## src/rtl/rst_pkg.sv

```systemverilog
// Shared constants, FSM state type and table geometry for substitute_stream.
package rst_pkg;

  localparam logic [7:0] CH_NUL = 8'h00;
  localparam logic [7:0] CH_LA  = 8'h61;
  localparam logic [7:0] CH_LZ  = 8'h7a;
  localparam logic [7:0] CH_0   = 8'h30;
  localparam logic [7:0] CH_9   = 8'h39;
  localparam logic [7:0] CH_UA  = 8'h41;
  localparam logic [7:0] CH_UZ  = 8'h5a;

  localparam int unsigned TABLE_DIM = 7;

  typedef enum logic [1:0] {
    IDLE,
    EMIT_ROW,
    EMIT_COL
  } state_e;

endpackage

```

## src/rtl/char_to_coord.sv

```systemverilog
// Plaintext char -> substitution table coordinates (r,c in 1..6).
// Optional SUBST_UPPER_FOLD_EN folds 'A'..'Z' onto 'a'..'z' before mapping.
module char_to_coord
  import rst_pkg::*;
(
  input  logic [7:0] ch,
  output logic       valid,
  output logic [2:0] r,
  output logic [2:0] c
);

  logic [7:0] ch_f;
  logic [7:0] idx;

  always_comb begin
    ch_f = ch;
`ifdef SUBST_UPPER_FOLD_EN
    if (ch >= CH_UA && ch <= CH_UZ) ch_f = ch + 8'h20;
`endif
    valid = 1'b0;
    idx   = '0;
    if (ch_f >= CH_LA && ch_f <= CH_LZ) begin
      valid = 1'b1;
      idx   = ch_f - CH_LA;
    end else if (ch_f >= CH_0 && ch_f <= CH_9) begin
      valid = 1'b1;
      idx   = ch_f - CH_0 + 8'd26;
    end
    r = 3'(idx / 8'd6 + 8'd1);
    c = 3'(idx % 8'd6 + 8'd1);
  end

endmodule

```

## src/rtl/substitute_stream.sv

```systemverilog
// Substitutes each plaintext char with its row/column header pair from sub_char.
// Build option: SUBST_UPPER_FOLD_EN (see char_to_coord).
module substitute_stream
  import rst_pkg::*;
(
  input  logic                 clk,
  input  logic                 rst_n,
  input  logic [6:0][6:0][7:0] sub_char,
  input  logic                 table_ok,
  input  logic                 ptxt_valid,
  input  logic [7:0]           ptxt_char,
  output logic                 ptxt_ready,
  output logic                 ctxt_valid,
  output logic [7:0]           ctxt_char,
  input  logic                 ctxt_ready,
  output logic                 err_invalid_ptxt_char
);

  state_e     state_q, state_d;
  logic [7:0] row_hdr_q, row_hdr_d;
  logic [7:0] col_hdr_q, col_hdr_d;
  logic       err_q, err_d;

  logic       cc_valid;
  logic [2:0] cc_r;
  logic [2:0] cc_c;

  char_to_coord u_coord (
    .ch    (ptxt_char),
    .valid (cc_valid),
    .r     (cc_r),
    .c     (cc_c)
  );

  always_ff @(posedge clk) begin
    if (!rst_n) begin
      state_q   <= IDLE;
      row_hdr_q <= CH_NUL;
      col_hdr_q <= CH_NUL;
      err_q     <= 1'b0;
    end else begin
      state_q   <= state_d;
      row_hdr_q <= row_hdr_d;
      col_hdr_q <= col_hdr_d;
      err_q     <= err_d;
    end
  end

  // Headers are captured at the transfer so later table changes cannot leak into a pair.
  always_comb begin
    state_d    = state_q;
    row_hdr_d  = row_hdr_q;
    col_hdr_d  = col_hdr_q;
    err_d      = 1'b0;
    ptxt_ready = 1'b0;
    ctxt_valid = 1'b0;
    ctxt_char  = CH_NUL;
    unique case (state_q)
      IDLE: begin
        ptxt_ready = table_ok & rst_n;
        if (ptxt_valid && ptxt_ready) begin
          if (cc_valid) begin
            row_hdr_d = sub_char[cc_r][0];
            col_hdr_d = sub_char[0][cc_c];
            state_d   = EMIT_ROW;
          end else begin
            err_d = 1'b1;
          end
        end
      end
      EMIT_ROW: begin
        ctxt_valid = 1'b1;
        ctxt_char  = row_hdr_q;
        if (ctxt_ready) state_d = EMIT_COL;
      end
      EMIT_COL: begin
        ctxt_valid = 1'b1;
        ctxt_char  = col_hdr_q;
        if (ctxt_ready) state_d = IDLE;
      end
      default: state_d = IDLE;
    endcase
  end

  assign err_invalid_ptxt_char = err_q;

endmodule

```

## config.mk

```make
export PLATFORM = asap7
export DESIGN_NAME = substitute_stream
export DESIGN_NICKNAME = d
export VERILOG_FILES = /design/src/rtl/rst_pkg.sv /design/src/rtl/char_to_coord.sv /design/src/rtl/substitute_stream.sv
export SDC_FILE = /design/constraint.sdc
export NUM_CORES = 1
export LEC_CHECK = 0
export CELL_PAD_IN_SITES_DETAIL_PLACEMENT = 1
export CELL_PAD_IN_SITES_GLOBAL_PLACEMENT = 2
export CORE_MARGIN = 1.5
export CORE_UTILIZATION = 27
export CORNER = WC
export CTS_BUF_LIST = BUFx8_ASAP7_75t_R
export DETAILED_ROUTE_END_ITERATION = 6
export DONT_BUFFER_PORTS = 1
export HOLD_SLACK_MARGIN = 3.0
export PLACE_DENSITY_LB_ADDON = 0.08
export SETUP_SLACK_MARGIN = 20.0
export SLEW_MARGIN = 20
export SYNTH_ARGS = -nofsm -noshare
export SYNTH_HDL_FRONTEND = slang
export SYNTH_SLANG_ARGS = --single-unit
```

## constraint.sdc

```tcl
# times in ps, capacitances in fF
create_clock -name clk -period 635 [get_ports clk]
set_input_delay 63.5 -clock clk [delete_from_list [all_inputs] [get_ports clk]]
set_output_delay 63.5 -clock clk [all_outputs]
set_load 3 [all_outputs]
```

# Word level (Yosys, flattened, before mapping)
# Cells that the tools add are included.
# op_classes
muxes	17
order_cmp	6
bitwise_logic	1
reduce_logical	8
addsub	5
eq_ne	6
n_div	2
# op_table
cell	n
binary-select mux 56 bit (select 3 bit)	1
2-to-1 mux 8 bit	4
binary-select mux 8 bit (select 3 bit)	1
case mux 8 bit (2 select lines)	1
adder 8 x 5 -> 8 bit (second input constant)	1
divider 8 x 3 -> 8 bit (second input constant)	1
greater-or-equal comparator 8 x 6 -> 1 bit (second input constant)	1
greater-or-equal comparator 8 x 7 -> 1 bit (second input constant)	1
less-or-equal comparator 8 x 6 -> 1 bit (second input constant)	1
less-or-equal comparator 8 x 7 -> 1 bit (second input constant)	1
< comparator 3 x 4 -> 1 bit (second input constant)	2
remainder unit 8 x 3 -> 8 bit (second input constant)	1
2-to-1 mux 2 bit	4
!= test 2 bit (second input constant)	4
subtractor 8 x 6 -> 8 bit (second input constant)	1
subtractor 8 x 7 -> 8 bit (second input constant)	1
adder 3 x 1 -> 3 bit (second input constant)	2
case mux 2 bit (3 select lines)	1
AND reduction 3 bit	2
2-to-1 mux 1 bit	5
AND reduction 4 bit	1
logical AND 1 bit	3
equality test 2 x 1 -> 1 bit (second input constant)	1
equality test 2 bit (second input constant)	1
other kinds (3)	3
# totals
input_bits	405
ff_bits	19
wordCells	49

# Logic depth before layout (Yosys ltp)
# Gate-level depths: netlist of the first run.
# logic_depth
depth_word	8
ltp_mapped	12

# By module
# Synthesis of the first run repeated with hierarchy kept, for this count alone.
# unflattened
cells_unflattened	337
area_unflattened_um2	35.517
# modules_own_cells
mod	cells_per_inst	instances	area_per_inst_um2
substitute_stream	268	1	28.533
char_to_coord	69	1	6.984

# Worst setup path before layout of the first run
# Ideal clock, no wire load.
# synth_timing
kind	input -> register
startpoint	in ptxt_char[1]
endpoint	reg row_hdr_q[0]
stages	12
setup_time_ps	8.5
required_ps	626.5
path_slack_ps	-2.2
n_path_buf	3
t_arrival_ps	628.7
cell_sequence	BUFx6f > NOR3x1 > XNOR2x2 > OR3x1 > OA211x2 > OR3x1 > BUFx3 > AND2x2 > OA211x2 > OR3x1 > OA211x2 > BUFx2
# synth_between
elab_chain_len	8
word_cells_on_any_way	18
# synth_lines
element	line	source
from (decl)	substitute_stream.sv:11	input logic [7:0] ptxt_char,
subtractor 8 x 6 -> 8 bit (tied with other cells)	char_to_coord.sv:27	idx = ch_f - CH_0 + 8'd26;
adder 8 x 5 -> 8 bit / logical AND 1 bit (equally long branches)	char_to_coord.sv:27, char_to_coord.sv:25	
2-to-1 mux 8 bit	char_to_coord.sv:25	end else if (ch_f >= CH_0 && ch_f <= CH_9) begin
2-to-1 mux 8 bit	char_to_coord.sv:22	if (ch_f >= CH_LA && ch_f <= CH_LZ) begin
divider 8 x 3 -> 8 bit	char_to_coord.sv:29	r = 3'(idx / 8'd6 + 8'd1);
adder 3 x 1 -> 3 bit	char_to_coord.sv:29	
binary-select mux 56 bit (select 3 bit)	substitute_stream.sv:63	row_hdr_d = sub_char[cc_r][0];
2-to-1 mux 8 bit (not written as such)	substitute_stream.sv:63	
to (signal assigned)	substitute_stream.sv:43	row_hdr_q <= row_hdr_d;
to (decl)	substitute_stream.sv:20	logic [7:0] row_hdr_q, row_hdr_d;
# Parallel ways exist; a longest one is shown, timed or not. The select of a mux whose other input is x is not followed.
# A chain may end at the register's enable or synchronous reset.

# Final worst setup path of the first run
# layout_timing
startpoint	in ptxt_char[4]
endpoint	reg row_hdr_q[0]
# The elaborated chain is that of the path after synthesis.

==> results of run 1 <==
state kept, by name, indices dropped and copies added (netlist names):
register               cells
col_hdr_q                  8
row_hdr_q                  8
state_q                    2
err_invalid_ptxt_char      1
layout make-up:
class                      instances  area, sq um  share of cell area [%]
sequential                        19         5.54                    13.8
clock buffer                       3        0.525                    1.30
tap                               86         2.51                    6.23
timing repair buffer              20         1.60                    3.98
inverter                          26         1.14                    2.82
clock inverter                     1       0.0583                   0.145
multi-input combinational        268         28.9                    71.8
per-layer routing:
metal	global-route usage (%)	up-vias	part of all wire (%)
M4	5.28	51	16
M2	15.9	1740	43
M7	0	-	0
M1	-	1255	-
M5	1.93	0	5.3
M3	9.98	207	36
M6	0	0	0
critical path, stage by stage:
cell and delay [ps]:
AND2x2 33, AOI211x1 50, OA211x2 80, OR3x1 51
OR3x1 69, BUFx2 55, AND2x4 40, OA211x2 57
OR3x1 50, OA211x2 57
Yosys cell counts, drive strengths merged:
| master | instances | area, sq um |
|---|---|---|
| NAND2 | 39 | 3.41 |
| OR3 | 20 | 1.75 |
| AOI21 | 3 | 0.350 |
| AOI22 | 13 | 1.90 |
| XNOR2 | 2 | 0.321 |
| AND3 | 12 | 1.05 |
| AO211 | 2 | 0.467 |
| OAI22 | 8 | 1.17 |
| AO221 | 16 | 2.33 |
| NOR3 | 4 | 0.642 |
| OA21 | 26 | 2.65 |
| DFFHQN | 19 | 5.54 |
| OAI21 | 5 | 0.583 |
| NOR2 | 3 | 0.262 |
| AOI211 | 1 | 0.175 |
| AO21 | 15 | 1.33 |
| AO32 | 1 | 0.117 |
| AO22 | 1 | 0.131 |
| AND4 | 20 | 2.04 |
| OR5 | 3 | 0.350 |
| OA211 | 26 | 3.03 |
| AND2 | 35 | 3.06 |
| OR4 | 3 | 0.306 |
| INV | 26 | 1.14 |
| BUF | 29 | 2.38 |
| NAND3 | 2 | 0.452 |
| OA31 | 1 | 0.219 |
| OR2 | 7 | 0.612 |
stage by stage:
step | setup slack, ps | hold WS [ps] | std cells
2_1_floorplan | 18.0 | 66.4 | 342
6_report | 83.0 | 23.9 | 423
4_1_cts | 76.4 | 23.4 | 423
5_1_grt | 60.7 | 22.1 | 423
3_3_place_gp | 8.09 | 67.3 | 417
3_5_place_dp | 7.96 | 66.9 | 417
logic make-up (layout without fill, tap and decap cells):
kind of cell / Yosys count / after routing / share of synthesized area, %
simple gates: 148 / 148 / 36.9
compound gates: 118 / 118 / 38.3
buf+inv: 55 / 50 / 9.31
flops: 19 / 19 / 14.7
xor+xnor: 2 / 2 / 0.849
power by group through the flow:
stage	Sequential [mW]	Clock (mW)	Combinational, mW
after global placement	0.0301	0	0.0283
after floorplan	0.0300	0	0.0260
final	0.0291	0.0222	0.0283
after CTS	0.0291	0.0226	0.0286
after global routing	0.0291	0.0236	0.0301
after detailed placement	0.0301	0	0.0283
repair_timing:
item	in CTS	in global routing
hold buffers	2	0
endpoints found under the setup margin	0	0
endpoints found under the hold margin	4	0
path summary, 6_finish.rpt:
check / from / to / slack [ps] / cells past startpoint
hold reg to reg: row_hdr_q[3] / row_hdr_q[3] / 109 / 2
setup reg to reg: state_q[1] / col_hdr_q[3] / 179 / 6
hold / removal: ctxt_ready / state_q[0] / 24 / 2
setup / recovery: ptxt_char[4] / row_hdr_q[0] / 83 / 10
==> metrics.yaml, run 1 <==
first_iter_violations: 88
initial_core_util_pct: 27.6
via_per_inst: 7.69
syn_nets: 747
grt_usage_pct: 6.65
skew_ps: 1.35
required_ps: 692
grt_pass1_vias: 3087
cts_tree: "built"
slew_headroom_pct: 30.0
dr.pass1.iters: 4
switching_power_mw: 0.0233
wl_m3_um: 452
die_w_um: 14.8
final_common_cell: "NAND2x1"
clock_sinks: 19
synth_seq_cells: 19
report.final.slew_viol_count: 0
final_core_util_pct: 29.5
max_freq_mhz: 1810
cts_root_buffer: "BUFx8"
cts.path.max_buffers: 2
internal_power_mw: 0.0558
wl_um: 1270
comb_power_share_pct: 35.6
numCtsBuffers: 3
grt_pass1_wl_um: 1880
insertion_delay_ps: 62
yosysSeqAreaShare_pct: 14.7
maxCapViolCount: 0
nNetsFinal: 743
power.density_mw_per_mm2: 1980
overflow: 0
final_area_sq_um: 40.3
std_cell_rows: 43
htree_levels: 1
cts_resized: 0
ys.warnings.count: 1
n_antenna_cell: 0
finalHoldViolCount: 0
rsz0062_at_grt: "false"
startpoint_type: "input pin"
crit_fanout: 8
routed-wl-m4_um: 204
cp_data_arrival_time_ps: 609
placed_cell_area_sq_um: 39.5
grt_start_max_net_pins: 34
vdd_drop_max_uv: 1260
status: "completed"
syn_area_sq_um: 37.8
die_area_sq_um: 220
wl_per_cell_um: 3.00
synth_area_per_cell_sq_um: 0.110
core_area_sq_um: 137
port_buffers: 0
leakagePower_nw: 502
ios: 416
wl_m2_um: 546
vias: 3253
min_period_ps: 552
ant_nets: 0
postCtsSetupRepairBufs: 0
drive_gt1_share_pct: 37.4
setup-tns-final_ps: 0
swShare_pct: 29.2
area_growth_pct: 6.64
drc: 0
nFillCells: 795
routabilityCongestion: 0.547
pwr-share-clk_pct: 27.8
dp_hpwl_um: 1050
clk_pin_slew_ps: 22
finalSetupViolations: 0
synthCells: 342
p_seq_share_pct: 36.6
yosysUniqueCellTypes: 32
min_path_type: "input pin to flip-flop"
dieHeight_um: 14.8
fin_crit_sh_pct: 86.9
critPathKind: "input pin to flip-flop"
final_cell_mix: "NAND2x1, AND2x2, INVx1, OA21x2, OA211x2"
endpoint_kind: "flip-flop"
worstMarginPinSlew_ps: 224
p_total_mw: 0.0796
Note: power is estimated with default switching activity, not from simulation.
==> run 2, diff against run 1 <==
--- a/config.mk
+++ b/config.mk
@@ -5,10 +5,11 @@
 export SDC_FILE = /design/constraint.sdc
 export NUM_CORES = 1
 export LEC_CHECK = 0
+export ABC_AREA = 1
 export CELL_PAD_IN_SITES_DETAIL_PLACEMENT = 1
 export CELL_PAD_IN_SITES_GLOBAL_PLACEMENT = 2
 export CORE_MARGIN = 1.5
-export CORE_UTILIZATION = 27
+export CORE_UTILIZATION = 28
 export CORNER = WC
 export CTS_BUF_LIST = BUFx8_ASAP7_75t_R
 export DETAILED_ROUTE_END_ITERATION = 6
==> run 2 against run 1 <==
Effect of this change: fmax is 1.9% lower; clock power is 2% lower; final area is 17% higher; synthesized cell count is 20% higher; global-route usage is 0.57 points lower; count of clock-buffer cells in the layout stayed put; routed wire length is 1.9% lower; critical endpoint is now row_hdr_q[3]; largest power group is now combinational logic.
==> metrics.yaml, run 2 <==
status: "completed"
path_common_cell: "OAI21x1"
p_seq_share_pct: 32.7  # -3.9 points
hold_buffers: 1  # -1
comb_power_share_pct: 42.6  # +7.0 points
std_cell_rows: 45  # +4.7%
grt_start_max_net_pins: 25  # -26%
switching_power_mw: 0.0318  # +36%
syn_area_sq_um: 44.0  # +16%
area_growth_pct: 7.10
drive_gt1_share_pct: 16.3  # -21 points
dr.pass1.iters: 4  # unchanged
dp.cells: 502  # +20%
syn_nets: 814  # +9.0%
overflow: 0  # unchanged
final_common_cell: "AOI21x1"
synth.most_common_cell: "AOI21x1"
hold_slack_ps: 5.93  # -18.0 ps
worstPathCellList: "AND2x2 -> NAND2x1 -> NOR2x1 -> NAND2x1 -> INVx1 -> AOI21x1 -> NOR2x2 -> OAI21x1 -> OAI21x1 -> BUFx3 -> NAND2x2 -> NAND2x2 -> INVx2 -> AO21x1 -> OAI21x1 -> AOI21x1"
internal_power_mw: 0.0558  # about the same
synth_seq_cells: 19  # unchanged
cts.path.max_buffers: 2  # unchanged
reg.largest.list: "col_hdr_q (8), row_hdr_q (8), state_q (2)"
slew_headroom_pct: 41.6  # +12 points
slowest_delay_ps: 52  # -28 ps
finalNonFillerCells: 507  # +20%
startpoint_type: "input pin"
wl_per_cell_um: 2.46  # -18%
wl_m3_um: 494  # +9.3%
routed-wl-m4_um: 158  # -23%
power.density_mw_per_mm2: 1870  # -5.4%
port_buffers: 0  # unchanged
clk_pin_slew_ps: 22  # about the same
cp_data_arrival_time_ps: 602  # -7 ps
synth_area_per_cell_sq_um: 0.108  # -2.6%
endpoint_kind: "flip-flop"
insertion_delay_ps: 62  # about the same
critPathKind: "input pin to flip-flop"
routabilityCongestion: 0.531  # -3.0%
n_antenna_cell: 0  # unchanged
maxCapViolCount: 0  # unchanged
required_ps: 674  # -18 ps
synthCells: 409  # +20%
grt_pass1_vias: 3444  # +12%
max_freq_mhz: 1780  # -1.9%
ys_top_cells_by_count: "AOI21x1, INVx1, NAND2x1"
swShare_pct: 36.0  # +6.8 points
fin_crit_sh_pct: 88.6  # +1.7 points
grt_pass1_wl_um: 1890  # +0.58%
nNetsFinal: 823  # +11%
setup-tns-final_ps: 0  # unchanged
synthFlopType: "DFFHQNx1"
worstMarginPinSlew_ps: 187  # -37.1 ps
wl_um: 1250  # -1.9%
yosysSeqAreaShare_pct: 12.6  # -2.1 points
drc: 0  # unchanged
dp_hpwl_um: 1110  # +5.8%
finalHoldViolCount: 0  # unchanged
yosysTopAreaCellShare_pct: 20.2  # +5.5 points
numCtsBuffers: 3  # unchanged
vdd_drop_max_uv: 690  # -45%
ys.warnings.count: 1  # unchanged
dieHeight_um: 15.5  # +4.8%
min_period_ps: 563  # +10.8 ps
die_area_sq_um: 241  # +9.7%
cts_tree: "built"
pwr-share-clk_pct: 24.8  # -3.0 points
ios: 416  # unchanged
rsz0062_at_grt: "false"
first_iter_violations: 39  # -56%
via_per_inst: 6.72  # -13%
die_w_um: 15.5  # +4.8%
leakagePower_nw: 532  # +6.0%
report.final.slew_viol_count: 0  # unchanged
htree_levels: 1  # unchanged
clock_sinks: 19  # unchanged
vias: 3408  # +4.8%
final_cell_mix: "AOI21x1, INVx1, NAND2x1, AO21x1, NOR2x1"
ant_nets: 0  # unchanged
postCtsSetupRepairBufs: 0  # unchanged
wl_m2_um: 519  # -4.9%
final_area_sq_um: 47.1  # +17%
min_path_type: "input pin to flip-flop"
core_area_sq_um: 152  # +11%
crit_fanout: 8  # unchanged
placed_cell_area_sq_um: 46.5  # +17%
skew_ps: 1.72  # +0.372 ps
crit_path_top_delay_cell: "BUFx3"
grt_usage_pct: 6.09  # -0.57 points
initial_core_util_pct: 29.0  # +1.4 points
p_total_mw: 0.0881  # +11%
finalSetupViolations: 0  # unchanged
ys_async_sr_fraction_pct: 0  # unchanged
yosysUniqueCellTypes: 32  # unchanged
synth_area_leaders: "AOI21x1, DFFHQNx1, NAND2x1"
synth_top_cell_by_area: "AOI21x1"
cts_resized: 0  # unchanged
cts_root_buffer: "BUFx8"
run 2: per-layer routing:
metal / global-route usage, % / part of all wire (%) / vias up
M7: 0 / 0 / -
M6: 0 / 0 / 0
M5: 2.27 / 5.9 / 0
M4: 3.56 / 13 / 51
M3: 10.1 / 40 / 193
M2: 14.1 / 42 / 1757
M1: - / - / 1407
run 2: per-stage QoR:
| stage | util [%] | worst slack [ps] |
|---|---|---|
| 4_1_cts | 31.1 | 65.1 |
| 6_report | 31.1 | 72.3 |
| 3_3_place_gp | 30.6 | 0.687 |
| 3_5_place_dp | 30.6 | -3.53 |
| 5_1_grt | 31.1 | 32.4 |
| 2_1_floorplan | - | -19.2 |
run 2: worst max-delay path: cells and delay by family:
family / cells / cell delay (ps)
AND/OR/NAND/NOR: 7 / 249
AO/OA/AOI/OAI: 6 / 185
buffers and inverters: 3 / 99
run 2: worst paths after layout:
path / cells after the start / start / to / slack [ps]
setup / recovery: 16 / ptxt_char[4] / row_hdr_q[3] / 72
hold / removal: 1 / rst_n / state_q[0] / 6
hold reg to reg: 2 / row_hdr_q[6] / row_hdr_q[6] / 100
setup reg to reg: 7 / state_q[1] / col_hdr_q[0] / 164
run 2: power groups by stage:
stage          Sequential, mW  Combinational [mW]  Clock, mW
2_1_floorplan          0.0297              0.0351          0
4_1_cts                0.0288              0.0382     0.0224
3_5_place_dp           0.0297              0.0381          0
3_3_place_gp           0.0297              0.0380          0
6_report               0.0288              0.0375     0.0218
5_1_grt                0.0288              0.0401     0.0230
run 2: cell families after synthesis:
family | synth area share [%]
xor gates and xnor gates | 0.365
and+or+nand+nor | 29.2
DFF | 12.6
AOI/OAI and AO/OA | 47.1
buffers and inverters | 10.7
run 2: layout make-up:
| cell class | instances | area [sq um] |
|---|---|---|
| multi-input cells | 313 | 33.8 |
| clock buffers | 3 | 0.525 |
| flip-flops and latches | 19 | 5.54 |
| inverters | 57 | 2.68 |
| fillers | 921 | 104 |
| clock inverters | 1 | 0.0437 |
| repair buffers | 24 | 1.88 |
| well taps | 90 | 2.62 |
==> run 3, diff against run 2 <==
--- a/config.mk
+++ b/config.mk
@@ -16,6 +16,7 @@
 export DONT_BUFFER_PORTS = 1
 export HOLD_SLACK_MARGIN = 3.0
 export PLACE_DENSITY_LB_ADDON = 0.08
+export RECOVER_POWER = 25
 export SETUP_SLACK_MARGIN = 20.0
 export SLEW_MARGIN = 20
 export SYNTH_ARGS = -nofsm -noshare
==> run 3 against run 2 <==
Effect of this change: critical path depth fell by 1; sequential share of layout area about the same; global-route usage is the same; register-to-register slack about the same; non-clock buffer count did not move; highest routed layer unchanged; sequential power hardly changed; first-iteration DRC count did not move; via count about the same.
==> metrics.yaml, run 3 (synthesized netlist as in run 2, its figures left out) <==
status: "completed"
reg.largest.list: "col_hdr_q (8), row_hdr_q (8), state_q (2)"
maxCapViolCount: 0  # unchanged
crit_fanout: 8  # unchanged
skew_ps: 1.72  # unchanged
ant_nets: 0  # unchanged
via_per_inst: 6.72  # about the same
port_buffers: 0  # unchanged
htree_levels: 1  # unchanged
vdd_drop_max_uv: 690  # about the same
report.final.slew_viol_count: 0  # unchanged
min_period_ps: 570  # +7.69 ps
rrSetupSlack_ps: 164  # about the same
first_iter_violations: 39  # unchanged
clk_pin_slew_ps: 22  # about the same
critPathKind: "input pin to flip-flop"
reg2reg_from: "state_q[1]"
comb_power_share_pct: 42.6  # about the same
grt_pass1_wl_um: 1890  # unchanged
finalNonFillerCells: 507  # unchanged
area_growth_pct: 6.93
nNetsFinal: 823  # unchanged
die_area_sq_um: 241  # unchanged
finalSetupViolations: 0  # unchanged
worstPathCellList: "INVx1 -> NAND3x1 -> NOR2x1 -> NOR2x1 -> AOI21x1 -> NOR2x1 -> OAI21x1 -> OAI21x1 -> BUFx3 -> NAND2x2 -> NAND2x2 -> NOR2x1 -> AOI21x1 -> OAI21x1 -> AOI21x1"
cts_root_buffer: "BUFx8"
endpoint: "row_hdr_q[3]"
grt_pass1_vias: 3444  # unchanged
p_seq_share_pct: 32.7  # about the same
cts.path.max_buffers: 2  # unchanged
cp_num_buf_inv: 2  # -1
crit_path_top_delay_cell: "BUFx3"
cp.depth: 15  # -1
overflow: 0  # unchanged
power.density_mw_per_mm2: 1870  # about the same
std_cell_rows: 45  # unchanged
final_common_cell: "AOI21x1"
wl_per_cell_um: 2.46  # about the same
insertion_delay_ps: 62  # about the same
required_ps: 674  # about the same
dp_hpwl_um: 1110  # unchanged
cts_tree: "built"
startpoint: "ptxt_char[3]"
ios: 416  # unchanged
worstMarginPinSlew_ps: 187  # unchanged
nFillCells: 920  # -0.11%
cts_resized: 0  # unchanged
internal_power_mw: 0.0558  # about the same
swShare_pct: 36.0  # about the same
numCtsBuffers: 3  # unchanged
vias: 3405  # -0.088%
n_antenna_cell: 0  # unchanged
pwr-share-clk_pct: 24.8  # about the same
dieHeight_um: 15.5  # unchanged
die_w_um: 15.5  # unchanged
crit_family: "simple AND/OR/NAND/NOR gates"
path_common_cell: "NOR2x1"
max_freq_mhz: 1750  # -1.3%
dp.cells: 502  # unchanged
postCtsSetupRepairBufs: 0  # unchanged
drive_gt1_share_pct: 15.8  # -0.48 points
cp_data_arrival_time_ps: 610  # +8 ps
grt_start_max_net_pins: 25  # unchanged
core_area_sq_um: 152  # unchanged
slew_headroom_pct: 41.6  # unchanged
finalHoldViolCount: 0  # unchanged
routabilityCongestion: 0.531  # unchanged
regToRegEndpoint: "col_hdr_q[0]"
endpoint_kind: "flip-flop"
initial_core_util_pct: 29.0  # unchanged
rr_worst_depth: 7  # unchanged
switching_power_mw: 0.0317  # -0.12%
startpoint_type: "input pin"
min_path_type: "input pin to flip-flop"
leakagePower_nw: 531  # -0.34%
dr.pass1.iters: 4  # unchanged
grt_usage_pct: 6.09  # unchanged
fin_crit_sh_pct: 89.8  # +1.2 points
wl_um: 1250  # about the same
rsz0062_at_grt: "false"
final_cell_mix: "AOI21x1, INVx1, NAND2x1, NOR2x1, AO21x1"
drc: 0  # unchanged
slowest_delay_ps: 55  # +3 ps
clock_sinks: 19  # unchanged
hold_slack_ps: 5.93  # unchanged
-- run 3: how the worst min path moves through the flow --
stage / from / end / slack (ps) / cells after the start
after global placement: ptxt_valid / err_invalid_ptxt_char / 68 / 1
after global routing: rst_n / state_q[0] / 4 / 1
after detailed placement: ptxt_valid / err_invalid_ptxt_char / 68 / 1
after floorplan: ptxt_valid / err_invalid_ptxt_char / 67 / 1
final: rst_n / state_q[0] / 6 / 1
after CTS: rst_n / state_q[0] / 5 / 1
-- run 3: what timing repair did --
action | 4_1_cts | 5_1_grt
setup endpoints to repair | 0 | 0
endpoints found under the hold margin | 1 | 0
hold buffers | 1 | 0
-- run 3: metal layers --
metal  wire length [um]  track usage, %  part of all wire, %  up-vias
M3                  494            10.1                   40      193
M5                   73            2.27                  5.9        0
M6                    0               0                    0        0
M7                    0               0                    0        -
M2                  519            14.1                   42     1754
M1                    -               -                    -     1407
M4                  158            3.56                   13       51
-- run 3: power by group through the flow --
stage | clock, mW | combinational (mW) | sequential [mW]
final | 0.0218 | 0.0374 | 0.0288
after global routing | 0.0230 | 0.0400 | 0.0288
after CTS | 0.0224 | 0.0382 | 0.0288
after detailed placement | 0 | 0.0381 | 0.0297
after global placement | 0 | 0.0380 | 0.0297
after floorplan | 0 | 0.0351 | 0.0297
-- run 3: area by class of cell --
cell class	instances	area [sq um]	share of cell area (%)
multi-input combinational	313	33.7	71.8
sequential	19	5.54	11.8
inverter	57	2.67	5.67
tap	90	2.62	5.58
timing repair buffer	24	1.88	4.00
clock buffer	3	0.525	1.12
clock inverter	1	0.0437	0.0930
-- run 3: through the flow --
stage                     setup slack (ps)  TNS [ps]  utilization, %  total power, mW  area [sq um]
final                                 64.6         0            31.0           0.0880          47.0
after global routing                  23.8         0            31.0           0.0918          47.0
after CTS                             65.1         0            31.1           0.0894          47.1
after detailed placement             -3.53     -4.49            30.6           0.0678          46.5
after global placement               0.687         0            30.6           0.0677          46.5
after floorplan                      -19.2      -149               -           0.0648          44.2
